## config.mk

```make
export PLATFORM = asap7
export DESIGN_NAME = fetch_queue_flat
export DESIGN_NICKNAME = d
export VERILOG_FILES = /design/src/rtl/fetch_queue_if.sv /design/src/rtl/fetch_queue.sv /design/src/flat_wrapper.sv
export SDC_FILE = /design/constraint.sdc
export NUM_CORES = 1
export LEC_CHECK = 0
export BUFFER_PORTS_ARGS = -buffer_cell BUFx2_ASAP7_75t_R
export CORE_UTILIZATION = 65
export CORNER = TC
export CTS_BUF_LIST = BUFx4_ASAP7_75t_R BUFx8_ASAP7_75t_R
export DETAILED_ROUTE_END_ITERATION = 10
export GPL_TIMING_DRIVEN = 0
export PLACE_DENSITY = 0.88
export SLEW_MARGIN = 10
export SYNTH_ARGS = -nofsm -noshare
export SYNTH_HDL_FRONTEND = slang
export SYNTH_SLANG_ARGS = --single-unit
export TNS_END_PERCENT = 30
```

## constraint.sdc

```tcl
# times in ps, capacitances in fF
create_clock -name clk -period 420 [get_ports clk]
set_clock_uncertainty 20 [all_clocks]
set_input_delay 21 -clock clk [delete_from_list [all_inputs] [get_ports clk]]
set_output_delay 21 -clock clk [all_outputs]
set_load 10 [all_outputs]
```

## src/rtl/fetch_queue_if.sv

```systemverilog
// Bundle of the fetch-queue control, upstream slot, decode-side and status signals.
// The slave modport is the queue's view; master is the driver/observer side.
interface fetch_queue_if #(
  parameter int DEPTH = 4
);
  localparam int CW = $clog2(DEPTH) + 1;

  logic          clk_en;
  logic          flush;
  logic          in_bubble;
  logic [31:0]   in_pc;
  logic [7:0]    in_exc;
  logic [31:0]   in_inst;
  logic          dec_stall;
  logic          out_bubble;
  logic [31:0]   out_pc;
  logic [31:0]   out_inst;
  logic [7:0]    out_exc;
  logic          fetch_stall;
  logic [CW-1:0] count;
  logic          overflow;

  modport slave (
    input  clk_en, flush, in_bubble, in_pc, in_exc, in_inst, dec_stall,
    output out_bubble, out_pc, out_inst, out_exc, fetch_stall, count, overflow
  );

  modport master (
    output clk_en, flush, in_bubble, in_pc, in_exc, in_inst, dec_stall,
    input  out_bubble, out_pc, out_inst, out_exc, fetch_stall, count, overflow
  );
endinterface

```

## src/rtl/fetch_queue.sv

```systemverilog
// Instruction fetch queue between the second fetch stage and decode: circular buffer
// with separate occupancy count, early fetch back-pressure and a sticky overflow flag.
module fetch_queue #(
  parameter int DEPTH = 4
) (
  input  logic         clk,
  input  logic         rst_n,
  fetch_queue_if.slave bus
);
  localparam int PW = $clog2(DEPTH);
  localparam int CW = PW + 1;

  logic [PW-1:0] rd_ptr_q, rd_ptr_d;
  logic [PW-1:0] wr_ptr_q, wr_ptr_d;
  logic [CW-1:0] count_q, count_d;
  logic          ovf_q, ovf_d;

  logic [31:0] pc_mem_q   [DEPTH];
  logic [31:0] inst_mem_q [DEPTH];
  logic [7:0]  exc_mem_q  [DEPTH];

  logic active, empty, full, push_req, push, pop;

  assign active   = bus.clk_en && !bus.flush;
  assign empty    = (count_q == '0);
  assign full     = (count_q == CW'(DEPTH));
  assign push_req = active && !bus.in_bubble;
  assign pop      = active && !bus.dec_stall && !empty;
  // A full queue still accepts a push when the head leaves in the same cycle.
  assign push     = push_req && (!full || pop);

  always_comb begin
    rd_ptr_d = rd_ptr_q;
    wr_ptr_d = wr_ptr_q;
    count_d  = count_q;
    ovf_d    = ovf_q;
    if (bus.clk_en && bus.flush) begin
      rd_ptr_d = '0;
      wr_ptr_d = '0;
      count_d  = '0;
    end else begin
      if (push) wr_ptr_d = wr_ptr_q + PW'(1);
      if (pop)  rd_ptr_d = rd_ptr_q + PW'(1);
      if (push && !pop)      count_d = count_q + CW'(1);
      else if (pop && !push) count_d = count_q - CW'(1);
      if (push_req && !push) ovf_d = 1'b1;
    end
  end

  always_ff @(posedge clk) begin
    if (!rst_n) begin
      rd_ptr_q <= '0;
      wr_ptr_q <= '0;
      count_q  <= '0;
      ovf_q    <= 1'b0;
    end else begin
      rd_ptr_q <= rd_ptr_d;
      wr_ptr_q <= wr_ptr_d;
      count_q  <= count_d;
      ovf_q    <= ovf_d;
    end
  end

  // Storage is not reset; occupancy alone decides what is valid.
  always_ff @(posedge clk) begin
    if (rst_n && push) begin
      pc_mem_q[wr_ptr_q]   <= bus.in_pc;
      inst_mem_q[wr_ptr_q] <= bus.in_inst;
      exc_mem_q[wr_ptr_q]  <= bus.in_exc;
    end
  end

  assign bus.out_bubble  = empty || bus.flush;
  assign bus.out_pc      = empty ? 32'd0 : pc_mem_q[rd_ptr_q];
  assign bus.out_inst    = empty ? 32'd0 : inst_mem_q[rd_ptr_q];
  assign bus.out_exc     = empty ? 8'd0  : exc_mem_q[rd_ptr_q];
  // Two slots stay free for requests already inside the two-cycle memory pipeline.
  assign bus.fetch_stall = (count_q >= CW'(DEPTH - 2));
  assign bus.count       = count_q;
  assign bus.overflow    = ovf_q;
endmodule

```

## src/flat_wrapper.sv

```systemverilog
// flat-port wrapper written by rule: the top's interface ports become plain ports
module fetch_queue_flat 
#(
  parameter int DEPTH = 4
)
  (clk, rst_n, bus_clk_en, bus_flush, bus_in_bubble, bus_in_pc, bus_in_exc, bus_in_inst, bus_dec_stall, bus_out_bubble, bus_out_pc, bus_out_inst, bus_out_exc, bus_fetch_stall, bus_count, bus_overflow);
  fetch_queue_if #(.DEPTH(DEPTH)) bus_i ();
  input  logic clk;
  input  logic rst_n;
  input wire logic [$bits(bus_i.clk_en)-1:0] bus_clk_en;
  input wire logic [$bits(bus_i.flush)-1:0] bus_flush;
  input wire logic [$bits(bus_i.in_bubble)-1:0] bus_in_bubble;
  input wire logic [$bits(bus_i.in_pc)-1:0] bus_in_pc;
  input wire logic [$bits(bus_i.in_exc)-1:0] bus_in_exc;
  input wire logic [$bits(bus_i.in_inst)-1:0] bus_in_inst;
  input wire logic [$bits(bus_i.dec_stall)-1:0] bus_dec_stall;
  output wire logic [$bits(bus_i.out_bubble)-1:0] bus_out_bubble;
  output wire logic [$bits(bus_i.out_pc)-1:0] bus_out_pc;
  output wire logic [$bits(bus_i.out_inst)-1:0] bus_out_inst;
  output wire logic [$bits(bus_i.out_exc)-1:0] bus_out_exc;
  output wire logic [$bits(bus_i.fetch_stall)-1:0] bus_fetch_stall;
  output wire logic [$bits(bus_i.count)-1:0] bus_count;
  output wire logic [$bits(bus_i.overflow)-1:0] bus_overflow;
  assign bus_i.clk_en = bus_clk_en;
  assign bus_i.flush = bus_flush;
  assign bus_i.in_bubble = bus_in_bubble;
  assign bus_i.in_pc = bus_in_pc;
  assign bus_i.in_exc = bus_in_exc;
  assign bus_i.in_inst = bus_in_inst;
  assign bus_i.dec_stall = bus_dec_stall;
  assign bus_out_bubble = bus_i.out_bubble;
  assign bus_out_pc = bus_i.out_pc;
  assign bus_out_inst = bus_i.out_inst;
  assign bus_out_exc = bus_i.out_exc;
  assign bus_fetch_stall = bus_i.fetch_stall;
  assign bus_count = bus_i.count;
  assign bus_overflow = bus_i.overflow;
  fetch_queue #(.DEPTH(DEPTH)) u_core (.clk(clk), .rst_n(rst_n), .bus(bus_i));
endmodule
```

==> results.sh, run 1 <==
export IMPL_yosysTopAreaCellShare_pct=42.7
export IMPL_cts_tree="done"
export IMPL_synth_area_sq_um=204
export IMPL_final_nets=2208
export IMPL_first_pass_iters=4
export IMPL_period_minus_slack_ps=415
export IMPL_worst_pin_slew_ps=64.9
export IMPL_overflow=0
export IMPL_grt_busiest_layer="M3"
export IMPL_irDropWorstVdd_v=0.00300
export IMPL_use_m2_pct=32.9
export IMPL_synth_top_area_cell="DFFHQNx1"
export IMPL_grt_util_m3_pct=34.3
export IMPL_tns_ps=0
export IMPL_grt_use_total_pct=15.3
export IMPL_netlist_instances=1555
export IMPL_relSlewSlack_pct=79.7
export IMPL_routedWlPerCell_microns=2.17
export IMPL_finalPower_mw=2.21
export IMPL_path_class="reg -> out"
export IMPL_grt_pass1_wl_microns=7680
export IMPL_core_area_sq_um=310
export IMPL_numCtsBuffers=37
export IMPL_synth_nets=1633
export IMPL_worst_slack_ps=4.85
export IMPL_dpl_cell_area_sq_um=219
export IMPL_area_growth_pct=25.5
export IMPL_place_ws_ps=86.9
export IMPL_multi_input_area_sq_um=94.7
export IMPL_ys_ff_latch=298
export IMPL_setup_viol=0
export IMPL_place_congestion=0.557
export IMPL_clockBufferDepth=3
export IMPL_cp_max_fo=10
export IMPL_die_w_microns=19.7
export IMPL_layout_common_cells="BUFx2 (585), DFFHQNx1 (298), NOR2x1 (288)"
export IMPL_worstSkewPairLatency_ps=94
export IMPL_yosys_warnings=1
export IMPL_clk_transition_reported_paths_ps=15
export IMPL_leakagePower_nw=266
export IMPL_die_area_sq_um=388
export IMPL_finalNonFillerCells=2282
export IMPL_root_buffer="BUFx4"
export IMPL_vias_per_cell=7.18
export IMPL_final_hold_viol_count=0
export IMPL_rsz0062_at_grt="true"
export IMPL_critPathArrivalTime_ps=374
export IMPL_final_common_cell="BUFx2"
export IMPL_io_buffers=155
export IMPL_num_vias=16379
export IMPL_avgSynthCellArea_sq_um=0.131
export IMPL_critPathRequiredTime_ps=379
export IMPL_hp_class="in -> reg"
export IMPL_grtUsagem4_pct=3.16
export IMPL_htree_num_levels=2
export IMPL_fp_dieH_microns=19.7
export IMPL_finalMaxSlewViolations=0
export IMPL_synth_xor_xnor_area_share_pct=0.236
export IMPL_drt_iter0_drc=394
export IMPL_synth_distinct_cells=28
export IMPL_rows=65
export IMPL_dp_cells=1840
export IMPL_powerDensity_mw_per_mm2=8650
export IMPL_fmax_mhz=2410
export IMPL_seq_area_frac_synth_pct=42.7
export IMPL_end_kind="primary output"
export IMPL_status="finished clean"
export IMPL_clock_sinks=298
export IMPL_nFillCells=1247
export IMPL_start_util_pct=65.7
export IMPL_io_pins=156
export IMPL_antenna_cells=0
export IMPL_stdcell_area_sq_um=256
export IMPL_finalCritPeriodShare_pct=98.8
export IMPL_drive_gt1_share_pct=54.0
export IMPL_grt_pass1_vias=15496
export IMPL_wirelength_microns=4950
export IMPL_synth_compound_area_share_pct=26.3
export IMPL_drtAntennaViolNets=0
export IMPL_synth_area_top_cells="DFFHQNx1 (43%), NOR2x1 (12%), AO21x2 (10%)"
export IMPL_drc=0
export IMPL_cp_start_kind="register"
export IMPL_drv_cap=0
export IMPL_synth_comb_area_leader="compound AO/OA/AOI/OAI gates"
export IMPL_seq_area_sq_um=86.9
export IMPL_synthAdderAreaFrac_pct=0
export IMPL_grt_max_degree=12
export IMPL_dpl_hpwl_microns=2860
export IMPL_synth_simple_area_share_pct=20.0
-- area by class of cell --
cell class | instances | area share (%)
Multi-Input combinational cell | 979 | 37.1
Sequential cell | 298 | 34.0
Timing Repair Buffer | 536 | 15.3
Buffer | 123 | 6.02
Clock buffer | 58 | 3.37
Inverter | 155 | 2.70
Tap cell | 130 | 1.48
Clock inverter | 3 | 0.0856
-- Yosys cell counts --
cell type	number
INVx4	1
INVx3	1
OR4x1	1
BUFx12f	28
AND3x1	9
AOI21x1	2
OAI21x1	1
OR5x1	1
NOR2x1	288
NAND3x1	1
DFFHQNx1	298
OA21x2	78
BUFx3	29
INVx2	1
AO21x1	81
XNOR2x2	2
AND2x2	4
NOR3x1	1
AND5x1	6
OR4x2	1
OR3x1	3
OA211x2	145
NAND2x1	146
INVx1	152
XOR2x2	1
BUFx6f	6
BUFx2	60
AO21x2	208
-- stage by stage --
stage                     utilization (%)  hold WS, ps
final                                82.5         2.77
after global routing                 82.5       0.0137
after CTS                            82.3       0.0942
after detailed placement             70.6         30.8
after global placement               70.6         30.1
after floorplan                         -         4.09
-- sequential cells by signal, summed over array words and instances, names as in the netlist, named ones only --
name,count
u_core.pc_mem_q,128
u_core.rd_ptr_q,2
u_core.wr_ptr_q,2
u_core.bus.overflow,1
u_core.bus.count,3
u_core.exc_mem_q,32
u_core.inst_mem_q,128
-- worst paths after layout --
check	start	end	slack [ps]	cells past startpoint
max	register	bus_out_inst[2]	5	7
min	bus_in_pc[10]	u_core.pc_mem_q[2][10]	3	6
max reg2reg	u_core.bus.count[0]	u_core.pc_mem_q[0][4]	79	9
min reg2reg	u_core.rd_ptr_q[1]	register	51	2
-- logic make-up after synthesis --
group           after synthesis
buf+inv                     278
compound gates              515
flops                       298
xor+xnor                      3
simple gates                461
-- power by group --
group	switching (mW)	internal, mW	total, mW
logic	0.167	0.281	0.449
clock network	0.295	0.387	0.681
registers	0.0801	1.00	1.08
-- per-layer routing --
metal	vias to the layer above	wire [microns]
M7	-	0
M6	0	0
M5	0	165
M4	178	632
M3	1301	2540
M2	8644	1610
M1	6256	-
-- critical path: stages, from the launching register on --
cell	delay, ps
DFFHQNx1	49
BUFx2	36
BUFx4f	36
BUFx3	39
NAND2x1	14
OA211x2	37
OA21x2	24
BUFx2	35
-- timing repair --
| item | CTS | global route |
|---|---|---|
| hold buffers | 377 | 4 |
| setup endpoints to repair | 72 | 72 |
| hold endpoints to repair | 298 | 4 |
| setup buffers | 0 | 0 |
| gates resized for setup | 10 | 6 |
No activity file was read; power rests on OpenSTA's default activity.
==> inputs of run 2 (changes only) <==
--- a/config.mk
+++ b/config.mk
@@ -12,6 +12,7 @@
 export DETAILED_ROUTE_END_ITERATION = 10
 export GPL_TIMING_DRIVEN = 0
 export PLACE_DENSITY = 0.88
+export RECOVER_POWER = 25
 export SLEW_MARGIN = 10
 export SYNTH_ARGS = -nofsm -noshare
 export SYNTH_HDL_FRONTEND = slang
==> run 2 against run 1 <==
Net effect: flip-flop and latch count did not move; die area unchanged; combinational power hardly changed; wire length barely moved; sequential share of layout area is 0.23 points higher; clock power hardly changed; worst setup slack lost 1.7 ps; maximum frequency decreased by 0.42%; final area decreased by 0.68%; register-to-register slack worse by 72 ps; global-route usage unchanged; sequential power barely moved; critical path type unchanged; critical endpoint is now bus_out_pc[17].
==> results.sh, run 2 (same netlist as run 1, synthesis figures left out) <==
export IMPL_leakagePower_nw=259
export IMPL_cp_max_fo=10
export IMPL_hp_class="in -> reg"
export IMPL_rsz0062_at_grt="true"
export IMPL_end_kind="primary output"
export IMPL_drive_gt1_share_pct=53.9
export IMPL_numCtsBuffers=37
export IMPL_irDropWorstVdd_v=0.00300
export IMPL_finalMaxSlewViolations=0
export IMPL_critPathRequiredTime_ps=379
export IMPL_clock_sinks=298
export IMPL_grt_use_total_pct=15.3
export IMPL_status="finished clean"
export IMPL_worst_hold_slack_ps=3.15
export IMPL_period_minus_slack_ps=417
export IMPL_cts_setup_buffers=0
export IMPL_critPathArrivalTime_ps=376
export IMPL_vias_per_cell=7.19
export IMPL_wirelength_microns=4940
export IMPL_finalNonFillerCells=2282
export IMPL_final_common_cell="BUFx2"
export IMPL_core_area_sq_um=310
export IMPL_start_util_pct=65.7
export IMPL_root_buffer="BUFx4"
export IMPL_drtAntennaViolNets=0
export IMPL_grt_pass1_vias=15496
export IMPL_setup_viol=0
export IMPL_worstSkewPairLatency_ps=93
export IMPL_clockBufferDepth=3
export IMPL_first_pass_iters=4
export IMPL_final_nets=2208
export IMPL_nFillCells=1269
export IMPL_area_growth_pct=24.7
export IMPL_routedWlPerCell_microns=2.17
export IMPL_powerDensity_mw_per_mm2=8700
export IMPL_io_buffers=155
export IMPL_fp_dieH_microns=19.7
export IMPL_clk_transition_reported_paths_ps=15
export IMPL_num_vias=16401
export IMPL_relSlewSlack_pct=66.5
export IMPL_dpl_cell_area_sq_um=219
export IMPL_cts_tree="done"
export IMPL_die_w_microns=19.7
export IMPL_final_hold_viol_count=0
export IMPL_fmax_mhz=2400
export IMPL_dpl_hpwl_microns=2860
export IMPL_dp_cells=1840
export IMPL_overflow=0
export IMPL_stdcell_area_sq_um=254
export IMPL_reg_top3="u_core.inst_mem_q x128, u_core.pc_mem_q x128, u_core.exc_mem_q x32"
export IMPL_drv_cap=0
export IMPL_htree_num_levels=2
export IMPL_grt_max_degree=12
export IMPL_rows=65
export IMPL_finalPower_mw=2.21
export IMPL_die_area_sq_um=388
export IMPL_place_congestion=0.557
export IMPL_drc=0
export IMPL_worst_pin_slew_ps=107
export IMPL_drt_iter0_drc=414
export IMPL_layout_common_cells="BUFx2 (603), DFFHQNx1 (298), NOR2x1 (288)"
export IMPL_finalCritPeriodShare_pct=99.3
export IMPL_antenna_cells=0
export IMPL_path_class="reg -> out"
export IMPL_grt_pass1_wl_microns=7680
export IMPL_io_pins=156
export IMPL_cp_start_kind="register"
-- run 2: cell count changes in the layout (fill, tap and decap cells not counted) --
cell and delta:
OR4x2 -1, OR4x1 +1, BUFx3 -8, BUFx12f -7, BUFx6f -3, INVx3 -1, INVx4 -1, INVx1 +2
BUFx2 +18
-- run 2: report_power, final --
group,internal (mW),leakage [nW],switching (mW),total (mW)
clock network,0.387,11.6,0.295,0.681
logic,0.280,183,0.167,0.448
registers,1.00,65.3,0.0801,1.08
-- run 2: worst paths after layout --
check	startpoint	to	slack (ps)	cells after the start
hold / removal	bus_in_pc[10]	u_core.pc_mem_q[2][10]	3	6
setup / recovery	register	bus_out_pc[17]	3	7
setup reg to reg	u_core.bus.count[0]	u_core.pc_mem_q[3][24]	7	9
hold reg to reg	u_core.rd_ptr_q[1]	u_core.rd_ptr_q[1]	51	2
-- run 2: cell type report --
| class | instances | area [sq um] | area share (%) |
|---|---|---|---|
| well taps | 130 | 3.79 | 1.49 |
| repair buffers | 536 | 39.1 | 15.4 |
| inverters | 155 | 6.82 | 2.69 |
| clock buffers | 58 | 8.62 | 3.39 |
| flip-flops and latches | 298 | 86.9 | 34.2 |
| plain buffers | 123 | 13.7 | 5.40 |
| clock inverters | 3 | 0.219 | 0.0861 |
| multi-input cells | 979 | 94.7 | 37.3 |
-- run 2: timing repair --
action,4_1_cts,5_1_grt
resized for setup,10,6
hold buffers,377,4
endpoints found under the hold margin,298,4
pin swaps,0,0
endpoints found under the setup margin,72,72
-- run 2: metal layers --
| layer | wire [microns] | track usage, % | vias up |
|---|---|---|---|
| M7 | 0 | 0 | - |
| M6 | 0 | 0 | 0 |
| M5 | 165 | 3.37 | 0 |
| M1 | - | - | 6256 |
| M4 | 610 | 3.16 | 170 |
| M2 | 1630 | 32.9 | 8712 |
| M3 | 2540 | 34.3 | 1263 |
-- run 2: through the flow --
step	utilization (%)	setup WS (ps)	TNS [ps]
2_1_floorplan	-	117	0
3_3_place_gp	70.6	86.5	0
3_5_place_dp	70.6	86.9	0
4_1_cts	82.3	4.33	0
5_1_grt	81.9	-5.02	-116
6_report	81.9	3.10	0
-- run 2: worst max-delay path, cell delays in order, from the launching register on --
cell and delay [ps]:
DFFHQNx1 49, BUFx2 37, BUFx4f 36, BUFx3 39
NAND2x1 14, OA211x2 37, OA21x2 25, BUFx2 35
